<file path="src/rtl/common_types_pkg.sv">
// Shared types for the core memory path: RAM sequencing states and arbiter grant codes.
// Also holds the widths for the unified RAM port.
package common_types_pkg;

  typedef enum logic [1:0] {
    RAM_IDLE,
    RAM_WAIT,
    RAM_DONE
  } ram_state_t;

  typedef enum logic [1:0] {
    GRANT_NONE,
    GRANT_I,
    GRANT_D
  } arb_grant_t;

  localparam int MEM_ADDR_W = 32;
  localparam int MEM_STRB_W = 4;

  // Instruction fetch always reads a full word.
  function automatic logic [MEM_STRB_W-1:0] fetch_strobe();
    return {MEM_STRB_W{1'b1}};
  endfunction

endpackage

</file>
<file path="src/rtl/arbiter_grant_sel.sv">
// Combinational grant select between fetch and data requesters; zero latency, no state.
// ARBITER_RR_EN selects round-robin on contention, otherwise data always wins.
module arbiter_grant_sel
  import common_types_pkg::*;
(
  input  logic       i_req_i,
  input  logic       d_req_i,
  input  arb_grant_t last_grant_i,
  output arb_grant_t grant_o
);

`ifdef ARBITER_RR_EN
  always_comb begin
    grant_o = GRANT_NONE;
    if (i_req_i && d_req_i) begin
      grant_o = (last_grant_i == GRANT_D) ? GRANT_I : GRANT_D;
    end else if (d_req_i) begin
      grant_o = GRANT_D;
    end else if (i_req_i) begin
      grant_o = GRANT_I;
    end
  end
`else
  // Fixed priority has no use for the grant history.
  logic unused_last_grant;
  assign unused_last_grant = ^last_grant_i;

  always_comb begin
    grant_o = GRANT_NONE;
    if (d_req_i) begin
      grant_o = GRANT_D;
    end else if (i_req_i) begin
      grant_o = GRANT_I;
    end
  end
`endif

endmodule

</file>
<file path="src/rtl/memory_arbiter.sv">
// Shares one RAM port between fetch (read) and data (load/store); one transaction in flight,
// ready pulses 2 cycles after grant plus RAM wait cycles. Optional macro: ARBITER_RR_EN.
module memory_arbiter
  import common_types_pkg::*;
#(
  parameter int ADDR_W = MEM_ADDR_W,
  parameter int STRB_W = MEM_STRB_W
) (
  input  logic                clk,
  input  logic                nrst,
  input  logic                i_ren,
  input  logic [ADDR_W-1:0]   i_addr,
  output logic [STRB_W*8-1:0] i_rdata,
  output logic                i_ready,
  input  logic                d_ren,
  input  logic                d_wen,
  input  logic [STRB_W-1:0]   d_strobe,
  input  logic [ADDR_W-1:0]   d_addr,
  input  logic [STRB_W*8-1:0] d_wdata,
  output logic [STRB_W*8-1:0] d_rdata,
  output logic                d_ready,
  output logic                ram_ren,
  output logic                ram_wen,
  output logic [STRB_W-1:0]   ram_strobe,
  output logic [ADDR_W-1:0]   ram_addr,
  output logic [STRB_W*8-1:0] ram_wdata,
  input  logic [STRB_W*8-1:0] ram_rdata,
  input  logic                ram_ready
);

  localparam int WORD_W = STRB_W * 8;

  ram_state_t          state_q, state_d;
  arb_grant_t          grant_q, grant_d;
  arb_grant_t          sel_grant;
  arb_grant_t          last_grant;
  logic                ram_ren_q, ram_ren_d;
  logic                ram_wen_q, ram_wen_d;
  logic [STRB_W-1:0]   ram_strobe_q, ram_strobe_d;
  logic [ADDR_W-1:0]   ram_addr_q, ram_addr_d;
  logic [WORD_W-1:0]   ram_wdata_q, ram_wdata_d;
  logic [WORD_W-1:0]   i_rdata_q, i_rdata_d;
  logic [WORD_W-1:0]   d_rdata_q, d_rdata_d;
  logic                i_ready_q, i_ready_d;
  logic                d_ready_q, d_ready_d;

  arbiter_grant_sel u_grant_sel (
    .i_req_i      (i_ren),
    .d_req_i      (d_ren | d_wen),
    .last_grant_i (last_grant),
    .grant_o      (sel_grant)
  );

`ifdef ARBITER_RR_EN
  arb_grant_t last_grant_q;

  always_ff @(posedge clk) begin
    if (!nrst) begin
      last_grant_q <= GRANT_I;
    end else if (state_q == RAM_IDLE && sel_grant != GRANT_NONE) begin
      last_grant_q <= sel_grant;
    end
  end

  assign last_grant = last_grant_q;
`else
  assign last_grant = GRANT_I;
`endif

  always_comb begin
    state_d      = state_q;
    grant_d      = grant_q;
    ram_ren_d    = ram_ren_q;
    ram_wen_d    = ram_wen_q;
    ram_strobe_d = ram_strobe_q;
    ram_addr_d   = ram_addr_q;
    ram_wdata_d  = ram_wdata_q;
    i_rdata_d    = i_rdata_q;
    d_rdata_d    = d_rdata_q;
    i_ready_d    = 1'b0;
    d_ready_d    = 1'b0;

    case (state_q)
      RAM_IDLE: begin
        if (sel_grant == GRANT_D) begin
          grant_d      = GRANT_D;
          state_d      = RAM_WAIT;
          ram_addr_d   = d_addr;
          ram_wdata_d  = d_wdata;
          ram_strobe_d = d_strobe;
          // A simultaneous read+write request resolves to the write.
          ram_wen_d    = d_wen;
          ram_ren_d    = !d_wen;
        end else if (sel_grant == GRANT_I) begin
          grant_d      = GRANT_I;
          state_d      = RAM_WAIT;
          ram_addr_d   = i_addr;
          ram_strobe_d = fetch_strobe();
          ram_wen_d    = 1'b0;
          ram_ren_d    = 1'b1;
        end
      end
      RAM_WAIT: begin
        if (ram_ready) begin
          state_d   = RAM_DONE;
          ram_ren_d = 1'b0;
          ram_wen_d = 1'b0;
          if (grant_q == GRANT_I) begin
            i_rdata_d = ram_rdata;
            i_ready_d = 1'b1;
          end else if (grant_q == GRANT_D) begin
            if (ram_ren_q) begin
              d_rdata_d = ram_rdata;
            end
            d_ready_d = 1'b1;
          end
        end
      end
      RAM_DONE: begin
        state_d = RAM_IDLE;
        grant_d = GRANT_NONE;
      end
      default: begin
        state_d = RAM_IDLE;
        grant_d = GRANT_NONE;
      end
    endcase
  end

  always_ff @(posedge clk) begin
    if (!nrst) begin
      state_q      <= RAM_IDLE;
      grant_q      <= GRANT_NONE;
      ram_ren_q    <= 1'b0;
      ram_wen_q    <= 1'b0;
      ram_strobe_q <= '0;
      ram_addr_q   <= '0;
      ram_wdata_q  <= '0;
      i_rdata_q    <= '0;
      d_rdata_q    <= '0;
      i_ready_q    <= 1'b0;
      d_ready_q    <= 1'b0;
    end else begin
      state_q      <= state_d;
      grant_q      <= grant_d;
      ram_ren_q    <= ram_ren_d;
      ram_wen_q    <= ram_wen_d;
      ram_strobe_q <= ram_strobe_d;
      ram_addr_q   <= ram_addr_d;
      ram_wdata_q  <= ram_wdata_d;
      i_rdata_q    <= i_rdata_d;
      d_rdata_q    <= d_rdata_d;
      i_ready_q    <= i_ready_d;
      d_ready_q    <= d_ready_d;
    end
  end

  assign ram_ren    = ram_ren_q;
  assign ram_wen    = ram_wen_q;
  assign ram_strobe = ram_strobe_q;
  assign ram_addr   = ram_addr_q;
  assign ram_wdata  = ram_wdata_q;
  assign i_rdata    = i_rdata_q;
  assign d_rdata    = d_rdata_q;
  assign i_ready    = i_ready_q;
  assign d_ready    = d_ready_q;

endmodule

</file>
<file path="config.mk">
export PLATFORM = ihp-sg13g2
export DESIGN_NAME = memory_arbiter
export DESIGN_NICKNAME = d
export VERILOG_FILES = /design/src/rtl/common_types_pkg.sv /design/src/rtl/arbiter_grant_sel.sv /design/src/rtl/memory_arbiter.sv
export SDC_FILE = /design/constraint.sdc
export NUM_CORES = 1
export LEC_CHECK = 0
export BUFFER_PORTS_ARGS = -buffer_cell sg13g2_buf_2
export CAP_MARGIN = 20
export CELL_PAD_IN_SITES_DETAIL_PLACEMENT = 1
export CELL_PAD_IN_SITES_GLOBAL_PLACEMENT = 1
export CORE_ASPECT_RATIO = 2
export CORE_MARGIN = 25
export CORE_UTILIZATION = 30
export CTS_BUF_LIST = sg13g2_buf_8
export CTS_CLUSTER_SIZE = 8
export DETAILED_ROUTE_END_ITERATION = 6
export GPL_TIMING_DRIVEN = 1
export PLACE_DENSITY = 0.71
export SYNTH_ARGS = -nofsm -noshare
export SYNTH_HDL_FRONTEND = slang
export SYNTH_SLANG_ARGS = --single-unit
</file>
<file path="constraint.sdc">
create_clock -name clk -period 1 [get_ports clk]
set_input_delay 0.2 -clock clk [delete_from_list [all_inputs] [get_ports clk]]
set_output_delay 0.2 -clock clk [all_outputs]
set_load 0.005 [all_outputs]
</file>
<file path="ihp-sg13g2_excerpts/config.mk">
# Excerpt of ihp-sg13g2/config.mk
# The design's config.mk overrides what is set with ?=.
export DONT_USE_CELLS += \
sg13g2_lgcp_1 \
sg13g2_sighold \
sg13g2_slgcp_1 \
sg13g2_dfrbp_2
export IO_PLACER_V ?= Metal2
export IO_PLACER_H ?= Metal3
export MIN_ROUTING_LAYER    ?= Metal2
export MAX_ROUTING_LAYER    ?= Metal5
</file>
<file path="ihp-sg13g2_excerpts/tech.lef">
# Excerpt of ihp-sg13g2/lef/sg13g2_tech.lef
LAYER Metal1
  TYPE ROUTING ;
  DIRECTION HORIZONTAL ;
  PITCH 0.42 ;
  WIDTH 0.16 ;
END Metal1
LAYER Metal2
  TYPE ROUTING ;
  DIRECTION VERTICAL ;
  PITCH 0.48 ;
  WIDTH 0.20 ;
END Metal2
LAYER Metal3
  TYPE ROUTING ;
  DIRECTION HORIZONTAL ;
  PITCH 0.42 ;
  WIDTH 0.20 ;
END Metal3
LAYER Metal4
  TYPE ROUTING ;
  DIRECTION VERTICAL ;
  PITCH 0.48 ;
  WIDTH 0.20 ;
END Metal4
LAYER Metal5
  TYPE ROUTING ;
  DIRECTION HORIZONTAL ;
  PITCH 0.42 ;
  WIDTH 0.20 ;
END Metal5
# Excerpt of ihp-sg13g2/lef/sg13g2_stdcell.lef
SITE CoreSite
  CLASS CORE ;
  SIZE 0.48 BY 3.78 ;
END CoreSite
</file>
<file path="ihp-sg13g2_excerpts/setRC.tcl">
# Excerpt of ihp-sg13g2/setRC.tcl
# Resistance in kohm and capacitance in pF, per um of wire. Final timing uses extracted values instead.
set_layer_rc -layer Metal2 -resistance 2.53519E-03 -capacitance 1.69121E-04
set_layer_rc -layer Metal3 -resistance 1.54329E-03 -capacitance 1.82832E-04
set_layer_rc -layer Metal4 -resistance 6.31424E-04 -capacitance 1.66454E-04
set_layer_rc -layer Metal5 -resistance 6.84051E-04 -capacitance 8.57431E-05
set_wire_rc -signal -resistance 2.07259E-03 -capacitance 1.73072E-04
set_wire_rc -clock -resistance 2.48603E-03 -capacitance 1.44812E-04
</file>
<file path="ihp-sg13g2_excerpts/cells.lib">
/* Excerpt of the cell library that the flow read, with its values unchanged. It holds, for a
   selection of cell families, the type with the most total area after synthesis of run 1. Some
   cells of the worst setup path after synthesis of run 1 are included. Delay tables are given for
   some arcs of that path, cut to the rows and columns near its slews and loads. Of an arc's
   conditions, only those that set its delay on the path are kept. Other cells, attributes and
   tables are omitted. */
/* ihp-sg13g2/lib/sg13g2_stdcell_typ_1p20V_25C.lib */
library (sg13g2_stdcell_typ_1p20V_25C) {
  delay_model : table_lookup;
  capacitive_load_unit (1,pf);
  leakage_power_unit : "1pW";
  time_unit : "1ns";
  voltage_unit : "1V";
  nom_temperature : 25;
  nom_voltage : 1.2;
  operating_conditions (sg13g2_stdcell_typ_1p20V_25C) {
    process : 1;
    temperature : 25;
    voltage : 1.2;
  }
  lu_table_template (TIMING_DELAY_7x7ds1) {
    variable_1 : input_net_transition;
    variable_2 : total_output_net_capacitance;
  }
  cell (sg13g2_and2_1) {
    area : 9.072;
    pin (X) {
      direction : "output";
      function : "(A*B)";
      timing () {
        related_pin : "B";
        timing_sense : positive_unate;
        timing_type : combinational;
        cell_fall (TIMING_DELAY_7x7ds1) {
          index_1 ("0.0186, 0.0966");
          index_2 ("0.001, 0.0234, 0.039");
          values ( \
            "0.0614448, 0.117965, 0.153018", \
            "0.0973659, 0.155017, 0.190214" \
          );
        }
      }
    }
    pin (A) {
      direction : "input";
      capacitance : 0.00254256;
      rise_capacitance : 0.00254437;
      fall_capacitance : 0.00254074;
    }
    pin (B) {
      direction : "input";
      capacitance : 0.00253612;
      rise_capacitance : 0.0025895;
      fall_capacitance : 0.00248274;
    }
  }
  cell (sg13g2_buf_2) {
    area : 9.072;
    pin (X) {
      direction : "output";
      function : "A";
      timing () {
        related_pin : "A";
        timing_sense : positive_unate;
        timing_type : combinational;
        cell_rise (TIMING_DELAY_7x7ds1) {
          index_1 ("0.0186, 0.0966, 0.174");
          index_2 ("0.001, 0.0468");
          values ( \
            "0.0560683, 0.126202", \
            "0.0935084, 0.164723", \
            "0.117733, 0.190429" \
          );
        }
      }
    }
    pin (A) {
      direction : "input";
      capacitance : 0.00261926;
      rise_capacitance : 0.002663;
      fall_capacitance : 0.00257552;
    }
  }
  cell (sg13g2_buf_8) {
    area : 23.5872;
    pin (X) {
      direction : "output";
      function : "A";
      timing () {
        related_pin : "A";
        timing_sense : positive_unate;
        timing_type : combinational;
        cell_rise (TIMING_DELAY_7x7ds1) {
          index_1 ("0.0186, 0.0966");
          index_2 ("0.001, 0.1872, 0.312");
          values ( \
            "0.0558704, 0.128711, 0.172578", \
            "0.0936785, 0.167695, 0.211413" \
          );
        }
      }
    }
    pin (A) {
      direction : "input";
      capacitance : 0.00856578;
      rise_capacitance : 0.00870885;
      fall_capacitance : 0.00842272;
    }
  }
  cell (sg13g2_dfrbpq_1) {
    area : 48.9888;
    cell_leakage_power : 510.516;
    pin (Q) {
      direction : "output";
      function : "IQ";
      timing () {
        related_pin : "CLK";
        timing_sense : non_unate;
        timing_type : rising_edge;
        cell_fall (TIMING_DELAY_7x7ds1) {
          index_1 ("0.0186, 0.0966");
          index_2 ("0.001, 0.0234");
          values ( \
            "0.154285, 0.209118", \
            "0.191894, 0.246853" \
          );
        }
      }
    }
    pin (CLK) {
      direction : "input";
      capacitance : 0.00276968;
      rise_capacitance : 0.00296935;
      fall_capacitance : 0.00253673;
    }
    pin (D) {
      direction : "input";
      capacitance : 0.00141962;
      rise_capacitance : 0.00140953;
      fall_capacitance : 0.00142972;
    }
    pin (RESET_B) {
      direction : "input";
      capacitance : 0.00508666;
      rise_capacitance : 0.00509659;
      fall_capacitance : 0.00507838;
    }
    ff (IQ,IQN) {
      clear : "RESET_B'";
      clocked_on : "CLK";
      next_state : "D";
    }
  }
  cell (sg13g2_mux2_1) {
    area : 18.144;
    cell_leakage_power : 246.339;
    pin (X) {
      direction : "output";
      function : "(!S*A0)+(S*A1)";
      timing () {
        related_pin : "S";
        timing_sense : negative_unate;
        timing_type : combinational;
        when : "(A0 * !A1)";
        cell_fall (TIMING_DELAY_7x7ds1) {
          index_1 ("0.0186, 0.0966, 0.174");
          index_2 ("0.001, 0.0234, 0.039");
          values ( \
            "0.138607, 0.204684, 0.240811", \
            "0.171992, 0.237997, 0.274246", \
            "0.193266, 0.259153, 0.295551" \
          );
        }
      }
    }
    pin (A0) {
      direction : "input";
      capacitance : 0.00278055;
      rise_capacitance : 0.00282301;
      fall_capacitance : 0.00273808;
    }
    pin (A1) {
      direction : "input";
      capacitance : 0.00288461;
      rise_capacitance : 0.0029269;
      fall_capacitance : 0.00284232;
    }
    pin (S) {
      direction : "input";
      capacitance : 0.00505031;
      rise_capacitance : 0.00509659;
      fall_capacitance : 0.00500403;
    }
  }
  cell (sg13g2_nor2_2) {
    area : 10.8864;
    pin (Y) {
      direction : "output";
      function : "!(A+B)";
      timing () {
        related_pin : "B";
        timing_sense : negative_unate;
        timing_type : combinational;
        cell_rise (TIMING_DELAY_7x7ds1) {
          index_1 ("0.0186, 0.0966");
          index_2 ("0.001, 0.0234");
          values ( \
            "0.0310609, 0.0993172", \
            "0.0515849, 0.133242" \
          );
        }
      }
    }
    pin (A) {
      direction : "input";
      capacitance : 0.00580332;
      rise_capacitance : 0.0057576;
      fall_capacitance : 0.00584904;
    }
    pin (B) {
      direction : "input";
      capacitance : 0.00560432;
      rise_capacitance : 0.00575112;
      fall_capacitance : 0.00545751;
    }
  }
  cell (sg13g2_nor2b_1) {
    area : 9.072;
    pin (Y) {
      direction : "output";
      function : "!(A+!B_N)";
      timing () {
        related_pin : "B_N";
        timing_sense : positive_unate;
        timing_type : combinational;
        cell_rise (TIMING_DELAY_7x7ds1) {
          index_1 ("0.0186, 0.0966, 0.174");
          index_2 ("0.001, 0.0234, 0.039");
          values ( \
            "0.0718906, 0.203199, 0.292994", \
            "0.105429, 0.236985, 0.327056", \
            "0.126989, 0.258726, 0.348764" \
          );
        }
      }
    }
    pin (A) {
      direction : "input";
      capacitance : 0.00292348;
      rise_capacitance : 0.00299738;
      fall_capacitance : 0.00284958;
    }
    pin (B_N) {
      direction : "input";
      capacitance : 0.00226593;
      rise_capacitance : 0.00229613;
      fall_capacitance : 0.00223574;
    }
  }
  cell (sg13g2_o21ai_1) {
    area : 9.072;
    cell_leakage_power : 126.64;
    pin (Y) {
      direction : "output";
      function : "!((A1+A2)*B1)";
    }
    pin (A1) {
      direction : "input";
      capacitance : 0.00337155;
      rise_capacitance : 0.00346418;
      fall_capacitance : 0.00327892;
    }
    pin (A2) {
      direction : "input";
      capacitance : 0.0033406;
      rise_capacitance : 0.00352754;
      fall_capacitance : 0.00315366;
    }
    pin (B1) {
      direction : "input";
      capacitance : 0.00320963;
      rise_capacitance : 0.00329962;
      fall_capacitance : 0.00311964;
    }
  }
}
</file>
; Word level (Yosys, flattened, before mapping)
; Index checks and enable logic that the tools add are counted.
[word_totals]
out_inout_bits = 136
word_cells = 57
ff_bits = 140
[op_classes]
n_bitwise = 5
reduce_logical = 13
muxes = 21
n_eq_ne = 7
[ops]
columns = operator, count
row1 = 32-bit two-way mux, 2
row2 = 2-bit two-way mux, 5
row3 = 3-bit AND reduction, 3
row4 = 1-bit two-way mux, 8
row5 = 4-bit two-way mux, 2
row6 = 2-bit one-hot mux with 2 select lines, 2
row7 = 2-bit AND reduction, 4
row8 = "2-bit by 1-bit == test with 1-bit output, second input constant", 3
row9 = 5-bit AND reduction, 1
row10 = "2-bit == test, second input constant", 2
row11 = 1-bit inverter, 4
row12 = 1-bit one-hot mux with 2 select lines, 2
row13 = 2-bit nonzero test, 2
row14 = 4-bit OR reduction, 1
row15 = "3-bit inequality test, second input constant", 1
row16 = 2-bit logical NOT, 1
row17 = "2-bit inequality test, second input constant", 1
row18 = 1-bit logical NOT, 1
row19 = 1-bit bitwise OR, 1

; Longest topological paths before layout
; Gate-level depths: netlist of run 1.
[logic_depth]
ltp_word = 6
ltp_mapped = 7
ltp_nobuf = 4

; By module
; Synthesis of run 1 repeated with hierarchy kept, for this count alone.
[unflattened]
hier_cells = 637
area_unflattened_um2 = 12493.9
[by_module_without_submodules]
columns = mod, cells_per_inst, instances, area_per_inst_um2, seq_area_each_um2
row1 = memory_arbiter, 635, 1, 12473.9, 6858.4
row2 = arbiter_grant_sel, 2, 1, 20.0, 0.0

; Worst setup path before layout of run 1
; No wires, ideal clock.
[synth_path]
kind = register to register
start = register state_q[0]
end = register ram_wdata_q[10], in the netlist ram_wdata[10]
t_arrival_ns = 0.832
slack_ns = 0.051
synth_period_minus_slack_ns = 0.949
n_path_buf = 2
required_time_ns = 0.883
stages_incl_launch_ff = 7
setup_time_ns = 0.117
path_cell_list = dfrbpq_1 nor2_2 nor2b_1 buf_2 buf_8 mux2_1 and2_1
[synth_via]
elab_chain_cells = 2
[synth_rtl]
columns = item, line_no
row1 = start: declaration, memory_arbiter.sv:33  ; ram_state_t state_q, state_d;
row2 = start signal: assignment, memory_arbiter.sv:144  ; state_q <= state_d;
row3 = 2-bit logical NOT, memory_arbiter.sv:83  ; case (state_q)
row4 = 2-bit AND reduction (no source line), --
row5 = end signal: assignment, memory_arbiter.sv:150  ; ram_wdata_q <= ram_wdata_d;
row6 = end: declaration, memory_arbiter.sv:41  ; logic [WORD_W-1:0] ram_wdata_q, ram_wdata_d;
; No other way between the ends.
; A chain may end at the register's enable or synchronous reset.

; Worst setup path after layout of run 1
[layout_path]
start = register state_q[1]
end = register d_rdata_q[7], in the netlist d_rdata[7]
[layout_via]
elab_chain_cells = 2
[layout_rtl]
columns = item, line_no
row1 = 2-bit by 1-bit == test with 1-bit output, memory_arbiter.sv:83
row2 = 5-bit AND reduction (no source line), --
row3 = end signal: assignment, memory_arbiter.sv:152  ; d_rdata_q <= d_rdata_d;
row4 = end: declaration, memory_arbiter.sv:43  ; logic [WORD_W-1:0] d_rdata_q, d_rdata_d;
; No other way between the ends.

; Cells and area after synthesis of run 1, for the excerpt's cell types
[synth_cells_by_type]
columns = lib_cell, count, area_um2
row1 = dfrbpq_1, 140, 6858.4
row2 = mux2_1, 64, 1161.2
row3 = o21ai_1, 102, 925.3
row4 = and2_1, 34, 308.4
row5 = buf_8, 9, 212.3
row6 = buf_2, 13, 117.9
row7 = nor2b_1, 2, 18.1
row8 = nor2_2, 1, 10.9
row9 = other types (14), 223, 1839.8
row10 = all cells, 588, 11452.5

; Worst setup path after synthesis of run 1, arc by arc
; No wires, ideal clock.
[synth_path_start]
kind = register to register
launch_clk_at_ns = 0.0000
[synth_arcs]
columns = lib_cell, arc, edges, input_slew_ns, output_load_pF, cell_delay_ns, out_arrival_ns
row1 = dfrbpq_1, CLK to Q, rise to fall, 0.0000, 0.0168, 0.1838, 0.1838
row2 = nor2_2, B to Y, fall to rise, 0.0596, 0.0140, 0.0855, 0.2694
row3 = nor2b_1, B_N to Y, rise to rise, 0.0806, 0.0027, 0.1083, 0.3777
row4 = buf_2, A to X, rise to rise, 0.0481, 0.0363, 0.1246, 0.5023
row5 = buf_8, A to X, rise to rise, 0.0841, 0.0510, 0.1074, 0.6098
row6 = mux2_1, S to X, rise to fall, 0.0411, 0.0025, 0.1526, 0.7624
row7 = and2_1, B to X, fall to fall, 0.0339, 0.0014, 0.0696, 0.8319
[synth_path_end]
t_arrival_ns = 0.8319
required_time_ns = 0.8829
slack_ns = 0.0509

==> impl_metrics.env, run 1 <==
export IMPL_status="finished, violations left"
export IMPL_failed_checks="fanout limit, setup timing"
export IMPL_vias_per_cell=4.90
export IMPL_layoutNonFillerInstCount=1135
export IMPL_grt_pass1_wl_um=48000
export IMPL_tns_ns=-5.42
export IMPL_syn_instance_count=588
export IMPL_route_metal3_wl_um=14100
export IMPL_dr_wl_metal4_um=287
export IMPL_critPathLaunchType="flop"
export IMPL_postRouteAntennaNets=0
export IMPL_slew_headroom=0.901
export IMPL_hp_start="ram_rdata[14]"
export IMPL_wl_um=32800
export IMPL_synth_distinct_cells=22
export IMPL_htree_levels=5
export IMPL_wl_metal2_um=18500
export IMPL_worst_ir_drop_vdd_uv=10300
export IMPL_synth_flop_cell="dfrbpq_1"
export IMPL_grt_overflow=0
export IMPL_setup_viol=122
export IMPL_critPathMaxStageDelay_ns=0.25
export IMPL_path_clk_slew_ns=0.03
export IMPL_boundaryPins=274
export IMPL_yosys_area_share_simple=0.158
export IMPL_antenna_diode_count=0
export IMPL_grt_util_all_layers=0.0712
export IMPL_areaGrowthSynthToFinish_pct=57.1
export IMPL_fillers=2533
export IMPL_reg2reg_depth=7
export IMPL_antenna_found_initial=0
export IMPL_cts_sinks=140
export IMPL_drv_fanout=1
export IMPL_rr_startpoint="state_q[1]"
export IMPL_worst_slew_pin_slew_ns=0.249
export IMPL_setup_worst_path_start="state_q[1]"
export IMPL_synth_area_mux_share=0.101
export IMPL_core_mm2=0.0374
export IMPL_worst_ep_arrival_time_ns=1.29
export IMPL_multiInputGateArea_mm2=0.00401
export IMPL_drtIter0Drc=244
export IMPL_grt_max_degree=17
export IMPL_worstPathRequired_ns=1.18
export IMPL_period_needed_ns=1.11
export IMPL_holdWs_ns=0.0842
export IMPL_die_area_mm2=0.0614
export IMPL_cts_hold_buffers=0
export IMPL_cp_common_cell="buf_16"
export IMPL_final_area_mm2=0.0180
export IMPL_path_class="flop to flop"
export IMPL_synth_top_area_cell="dfrbpq_1"
export IMPL_dp_hpwl_um=26100
export IMPL_placedCellCount=1057
export IMPL_worst_clock_skew_ns=0.00492
export IMPL_hold_viol=0
export IMPL_cts_tree="built"
export IMPL_fin_nets=1263
export IMPL_numPortBuffers=273
export IMPL_p_leak_nw=1250
export IMPL_vias=5561
export IMPL_drive_gt1_frac=0.372
export IMPL_fmax_ghz=0.900
export IMPL_hold_class="input port to flop"
export IMPL_ys_warn_count=1
export IMPL_holdPathStages=3
export IMPL_finalCritPeriodShare=1.11
export IMPL_synth_compound_area_share=0.0856
export IMPL_cp_cell_sequence="nand3b_1 -> or4_1 -> buf_8 -> buf_16 -> buf_16 -> nand3_1 -> o21ai_1"
export IMPL_first_pass_iters=4
export IMPL_synth_most_common_cell="dfrbpq_1"
export IMPL_num_rows=72
export IMPL_cts_buffer_depth=3
export IMPL_rsz0062_at_grt="true"
export IMPL_synth_area_top_cells="dfrbpq_1 (60%), mux2_1 (10%), o21ai_1 (8.1%)"
export IMPL_finalWorstSetupSlack_ns=-0.111
export IMPL_clk_latency_ns=0.31
export IMPL_yosysSeqAreaShare=0.599
export IMPL_die_x_um=188
export IMPL_cp_end_kind="flop"
export IMPL_cap_violations=0
export IMPL_grt_pass1_vias=6219
export IMPL_synth_seq_cells=140
export IMPL_r2r_slack_ns=-0.11
export IMPL_wire_per_inst_um=28.9
export IMPL_yosys_top_cells_count="dfrbpq_1 (140), o21ai_1 (102), nor2_1 (68)"
export IMPL_netlist_area_mm2=0.0115
export IMPL_cts_buffers=49
export IMPL_placed_cell_area_mm2=0.0157
export IMPL_drc_errors=0
export IMPL_place_congestion=0.552
export IMPL_cts_root_buf="buf_8"
export IMPL_register_area_mm2=0.00686
export IMPL_p_per_area_mw_per_mm2=839
export IMPL_synth_xor_area_share=0
export IMPL_top_layer="Metal4"
export IMPL_synth_comb_area_leader="simple AND/OR/NAND/NOR gates"
export IMPL_die_h_um=326
export IMPL_num_tap_cells=0
export IMPL_initial_core_util=0.307
export IMPL_worst_path_max_delay_cell="or4_1"
export IMPL_synth_top_area_frac=0.599
export IMPL_drv_slew=0
export IMPL_critPathMaxFanout=6
export IMPL_avgSynthCellArea_um2=19.5
## final cells by class
type / instances / area share
Clock inverter: 12 / 0.00363
Sequential cell: 140 / 0.381
Tie cell: 140 / 0.0565
Timing Repair Buffer: 396 / 0.269
Clock buffer: 49 / 0.0642
Multi-Input combinational cell: 390 / 0.223
Inverter: 8 / 0.00242
## worst max-delay path, delay by kind of cell (launching register included)
kind | cells | cell delay [ns]
compound gates | 1 | 0.07
flops | 1 | 0.19
buf+inv | 3 | 0.26
simple gates | 3 | 0.46
## registers in the layout, indices dropped and copies added, names as in the netlist, 2 cells and up
signal / cells
ram_wdata: 32
ram_strobe: 4
ram_addr: 32
i_rdata: 32
d_rdata: 32
state_q: 2
grant_q: 2
## layout by cell type, fill, tap and decap left out, drive strengths merged, types with 4 or more instances in the layout
master / n
tiehi: 140
a21oi: 6
mux2: 64
nand2: 33
inv: 20
nand2b: 5
dfrbpq: 140
nand3: 66
o21ai: 102
nor3: 4
buf: 445
nor2: 69
and2: 34
## final timing paths
path / to
max: d_rdata[7]
min: i_rdata[14]
max reg2reg: d_rdata[7]
min reg2reg: d_rdata[22]
## metal layers
metal   GRT usage  up-vias
Metal4          0        0
Metal3      0.109       21
Metal1          -     3076
Metal5          0        -
Metal2      0.184     2464
## stage by stage
step | setup WS, ns | utilization | total power, mW
floorplan | 0.0509 | - | 8.73
global placement | -0.156 | 0.420 | 9.43
detailed placement | -0.185 | 0.420 | 9.46
CTS | -0.111 | 0.471 | 15.1
global route | -0.176 | 0.482 | 15.7
finish | -0.111 | 0.482 | 15.1
## report_power, final
part           internal (mW)  total (mW)  switching, mW
registers               7.94        8.03         0.0944
clock network           3.61        5.47           1.85
logic                  0.930        1.59          0.662
total                   12.5        15.1           2.61
## what timing repair did
action,in CTS,in global routing
gates resized for setup,60,33
setup buffers,13,7
pin swaps,33,34
endpoints found under the hold margin,0,0
setup endpoints to repair,125,133
## kinds of logic (layout without fill, tap and decap cells)
family                 count (synthesis)  after routing
AOI/OAI and AO/OA                    108            108
buffers and inverters                 57            465
DFF                                  140            140
muxes                                 64             64
other                                  1            140
and+or+nand+nor                      218            218
(Power assumes the default switching activity.)
==> run 2, diff against run 1 <==
--- a/config.mk
+++ b/config.mk
@@ -16,7 +16,9 @@
 export CTS_CLUSTER_SIZE = 8
 export DETAILED_ROUTE_END_ITERATION = 6
 export GPL_TIMING_DRIVEN = 1
+export MAX_ROUTING_LAYER = Metal4
 export PLACE_DENSITY = 0.71
+export SKIP_CTS_REPAIR_TIMING = 1
 export SYNTH_ARGS = -nofsm -noshare
 export SYNTH_HDL_FRONTEND = slang
 export SYNTH_SLANG_ARGS = --single-unit
==> constraint.sdc (replaced) <==
create_clock -name clk -period 1 [get_ports clk]
set_input_delay 0.15 -clock clk [delete_from_list [all_inputs] [get_ports clk]]
set_output_delay 0.15 -clock clk [all_outputs]
set_load 0.005 [all_outputs]
==> run 2 against run 1 <==
  * The run still ends with fanout limit, setup timing unresolved
  * Clock skew about the same
  * Total power shrank 0.41%
  * Hold slack lost 0.044 ns
  * Critical path depth is the same
  * Non-clock buffer count fell by 4
  * First-iteration DRC count is 3.7% higher
  * Global-route usage rose by 2.5 points
  * Register-to-register slack improved by 0.02 ns
  * Largest power group unchanged
  * Highest routed layer unchanged
==> impl_metrics.env, run 2 (synthesis results as in run 1) <==
export IMPL_status="finished, violations left"
export IMPL_numPortBuffers=273
export IMPL_p_total_mw=15.0
export IMPL_die_x_um=188
export IMPL_postRouteAntennaNets=0
export IMPL_finalWorstSetupSlack_ns=-0.0872
export IMPL_path_class="flop to flop"
export IMPL_wl_metal2_um=18200
export IMPL_die_area_mm2=0.0614
export IMPL_layout_common_cells="buf_2 (288), tiehi (140), dfrbpq_1 (138)"
export IMPL_drv_fanout=1
export IMPL_clk_latency_ns=0.31
export IMPL_grt_max_degree=17
export IMPL_worst_clock_skew_ns=0.00501
export IMPL_worst_ep_arrival_time_ns=1.27
export IMPL_fillers=2544
export IMPL_initial_core_util=0.307
export IMPL_top_layer="Metal4"
export IMPL_hold_class="input port to flop"
export IMPL_core_mm2=0.0374
export IMPL_die_h_um=326
export IMPL_wl_um=32500
export IMPL_num_rows=72
export IMPL_cts_tree="built"
export IMPL_cts_buffer_depth=3
export IMPL_critPathLaunchType="flop"
export IMPL_period_needed_ns=1.09
export IMPL_finalCritPeriodShare=1.09
export IMPL_dp_hpwl_um=26300
export IMPL_grt_pass1_vias=6268
export IMPL_p_per_area_mw_per_mm2=843
export IMPL_fin_util=0.477
export IMPL_placed_cell_area_mm2=0.0157
export IMPL_drc_errors=0
export IMPL_htree_levels=5
export IMPL_failed_checks="fanout limit, setup timing"
export IMPL_p_leak_nw=1260
export IMPL_fin_nets=1259
export IMPL_num_tap_cells=0
export IMPL_hold_viol=0
export IMPL_cp_end_kind="flop"
export IMPL_worstPathRequired_ns=1.18
export IMPL_fmax_ghz=0.920
export IMPL_grt_pass1_wl_um=47000
export IMPL_cts_root_buf="buf_8"
export IMPL_wire_per_inst_um=28.7
export IMPL_path_clk_slew_ns=0.03
export IMPL_boundaryPins=274
export IMPL_tns_ns=-3.07
export IMPL_vias_per_cell=4.90
export IMPL_cts_sinks=140
export IMPL_areaGrowthSynthToFinish_pct=55.7
export IMPL_pre_cts_ws_ns=-0.157
export IMPL_antenna_diode_count=0
export IMPL_dr_wl_metal4_um=254
export IMPL_final_common_cell="buf_2"
export IMPL_worst_ir_drop_vdd_uv=13400
export IMPL_vias=5547
export IMPL_grt_util_all_layers=0.0964
export IMPL_drtIter0Drc=253
export IMPL_drv_slew=0
export IMPL_worst_slew_pin_slew_ns=0.173
export IMPL_slew_headroom=0.931
export IMPL_grt_overflow=0
export IMPL_cts_buffers=49
export IMPL_antenna_found_initial=0
export IMPL_setup_viol=82
export IMPL_final_area_mm2=0.0178
export IMPL_critPathMaxFanout=8
export IMPL_rsz0062_at_grt="true"
export IMPL_route_metal3_wl_um=14000
export IMPL_place_congestion=0.696
export IMPL_drive_gt1_frac=0.358
export IMPL_cap_violations=0
export IMPL_first_pass_iters=4
[run 2: through the flow]
step | hold slack (ns) | cells
global placement | 0.276 | 1054
finish | 0.0406 | 1131
detailed placement | 0.280 | 1055
floorplan | 0.253 | 727
CTS | -0.00143 | 1116
global route | 0.00183 | 1131
[run 2: cell type report]
class	count	area [um^2]	area share
Clock buffer	49	1160	0.0648
Inverter	8	43.5	0.00244
Sequential cell	140	6860	0.385
Multi-Input combinational cell	390	3980	0.223
Timing Repair Buffer	392	4720	0.264
Clock inverter	12	65.3	0.00366
Tie cell	140	1020	0.0570
[run 2: worst paths after layout]
kind / startpoint / end / slack, ns / cells past startpoint
worst min-delay path: ram_rdata[9] / i_rdata[9] / 0.04 / 3
worst max-delay path: state_q[1] / d_rdata[22] / -0.09 / 7
worst min register to register: d_rdata[31] / d_rdata[31] / 0.29 / 2
worst max register to register: state_q[1] / d_rdata[22] / -0.09 / 7
[run 2: report_power, final]
part	switching, mW	total, mW	internal [mW]
logic	0.637	1.54	0.900
registers	0.0946	8.03	7.94
clock network	1.84	5.46	3.62
total	2.58	15.0	12.5
[run 2: layer usage]
metal	track usage	vias up
Metal5	-	-
Metal4	0	0
Metal3	0.109	31
Metal2	0.177	2450
Metal1	-	3066
[run 2: worst max-delay path, cell delays in order, from the launching register on]
cell	delay [ns]
dfrbpq_2	0.19
nand3b_1	0.14
buf_1	0.09
or4_1	0.20
buf_4	0.12
buf_4	0.10
nand3_1	0.06
o21ai_1	0.07
==> run 3, diff against run 2 <==
--- a/config.mk
+++ b/config.mk
@@ -11,13 +11,13 @@
 export CELL_PAD_IN_SITES_GLOBAL_PLACEMENT = 1
 export CORE_ASPECT_RATIO = 2
 export CORE_MARGIN = 25
-export CORE_UTILIZATION = 30
+export CORE_UTILIZATION = 36
 export CTS_BUF_LIST = sg13g2_buf_8
 export CTS_CLUSTER_SIZE = 8
 export DETAILED_ROUTE_END_ITERATION = 6
 export GPL_TIMING_DRIVEN = 1
 export MAX_ROUTING_LAYER = Metal4
-export PLACE_DENSITY = 0.71
+export PLACE_DENSITY = 0.82
 export SKIP_CTS_REPAIR_TIMING = 1
 export SYNTH_ARGS = -nofsm -noshare
 export SYNTH_HDL_FRONTEND = slang
==> run 3 against run 2 <==
  * The flow still finishes with violations (fanout limit, setup timing)
  * Cell count is 0.88% higher
  * Largest cell class unchanged
  * Hold slack worse by 0.0061 ns
  * Clock power is 1% higher
  * Sequential power hardly changed
  * Sequential cell count stayed put
  * Combinational power hardly changed
  * Total power is 0.74% higher
  * Non-clock buffer count is 10 higher
  * Clock-buffer cell count stayed put
  * Setup slack worse by 0.037 ns
==> impl_metrics.env, run 3 (synthesis results as in run 1) <==
export IMPL_vias_per_cell=5.22
export IMPL_critPathMaxFanout=5
export IMPL_die_area_mm2=0.0532
export IMPL_clk_latency_ns=0.31
export IMPL_num_tap_cells=0
export IMPL_boundaryPins=274
export IMPL_cts_buffer_depth=3
export IMPL_path_clk_slew_ns=0.03
export IMPL_placedCellCount=1057
export IMPL_die_x_um=176
export IMPL_antenna_found_initial=0
export IMPL_first_pass_iters=4
export IMPL_worst_ir_drop_vdd_uv=15800
export IMPL_grt_util_all_layers=0.117
export IMPL_cts_sinks=140
export IMPL_worst_ep_arrival_time_ns=1.30
export IMPL_fmax_ghz=0.890
export IMPL_grt_pass1_vias=6313
export IMPL_path_class="flop to flop"
export IMPL_numPortBuffers=273
export IMPL_status="finished, violations left"
export IMPL_tns_ns=-3.81
export IMPL_pre_cts_ws_ns=-0.103
export IMPL_placed_cell_area_mm2=0.0157
export IMPL_drc_errors=0
export IMPL_worstPathRequired_ns=1.17
export IMPL_final_area_mm2=0.0178
export IMPL_cap_violations=0
export IMPL_worst_clock_skew_ns=0.00846
export IMPL_cts_root_buf="buf_8"
export IMPL_finalWorstSetupSlack_ns=-0.124
export IMPL_drtIter0Drc=281
export IMPL_worst_slew_pin_slew_ns=0.172
export IMPL_hold_class="input port to flop"
export IMPL_postRouteAntennaNets=0
export IMPL_grt_max_degree=17
export IMPL_antenna_diode_count=0
export IMPL_cp_end_kind="flop"
export IMPL_fin_nets=1269
export IMPL_critPathLaunchType="flop"
export IMPL_wl_um=35200
export IMPL_drv_fanout=1
export IMPL_areaGrowthSynthToFinish_pct=55.4
export IMPL_rsz0062_at_grt="true"
export IMPL_num_rows=66
export IMPL_drive_gt1_frac=0.358
export IMPL_cts_buffers=49
export IMPL_slew_headroom=0.932
export IMPL_final_common_cell="buf_2"
export IMPL_grt_overflow=0
export IMPL_vias=5953
export IMPL_layout_common_cells="buf_2 (290), tiehi (140), dfrbpq_1 (138)"
export IMPL_grt_pass1_wl_um=49000
export IMPL_hold_viol=0
export IMPL_dp_hpwl_um=26600
export IMPL_place_congestion=0.706
export IMPL_layoutNonFillerInstCount=1141
export IMPL_p_per_area_mw_per_mm2=851
export IMPL_cts_tree="built"
export IMPL_fin_util=0.569
export IMPL_setup_viol=108
export IMPL_p_total_mw=15.1
export IMPL_htree_levels=5
export IMPL_failed_checks="fanout limit, setup timing"
export IMPL_p_leak_nw=870
export IMPL_wire_per_inst_um=30.8
export IMPL_die_h_um=302
export IMPL_period_needed_ns=1.12
export IMPL_initial_core_util=0.366
export IMPL_finalCritPeriodShare=1.12
export IMPL_holdWs_ns=0.0345
export IMPL_core_mm2=0.0313
export IMPL_drv_slew=0
[run 3: cell types whose count changed in the layout (fill, tap and decap cells not counted), moves of 3 or more]
cell,delta
buf_1,+12
nor2_1,-3
buf_8,-3
nor2_2,+3
buf_4,+4
dlygate4sd3_1,-3
[run 3: worst max-delay path, stage by stage, from the launching register on]
cell      delay (ns)
dfrbpq_2        0.19
nand3b_1        0.16
or4_1           0.25
buf_4           0.09
buf_4           0.09
buf_4           0.09
nand3_1         0.06
o21ai_1         0.07
[run 3: routing by layer]
metal	GRT usage	routed length, um	vias up
Metal4	0	640	0
Metal3	0.122	14400	81
Metal2	0.227	20200	2776
Metal5	-	0	-
Metal1	-	-	3096
[run 3: cell type report]
type | count | area (um^2)
Inverter | 8 | 43.5
Tie cell | 140 | 1020
Fill cell | 2070 | 13500
Sequential cell | 140 | 6860
Timing Repair Buffer | 402 | 4670
Clock buffer | 49 | 1160
Clock inverter | 12 | 65.3
Multi-Input combinational cell | 390 | 3990
[run 3: final timing paths]
kind / start / to / slack (ns) / depth (start not counted)
max reg2reg: state_q[1] / d_rdata[25] / -0.12 / 7
min reg2reg: grant_q[0] / d_ready / 0.29 / 1
max: state_q[1] / d_rdata[25] / -0.12 / 7
min: ram_rdata[1] / i_rdata[1] / 0.03 / 3
[run 3: where the power goes]
group	total [mW]	internal, mW	switching [mW]
sequential	8.04	7.94	0.101
clock	5.54	3.62	1.92
combinational	1.56	0.885	0.679
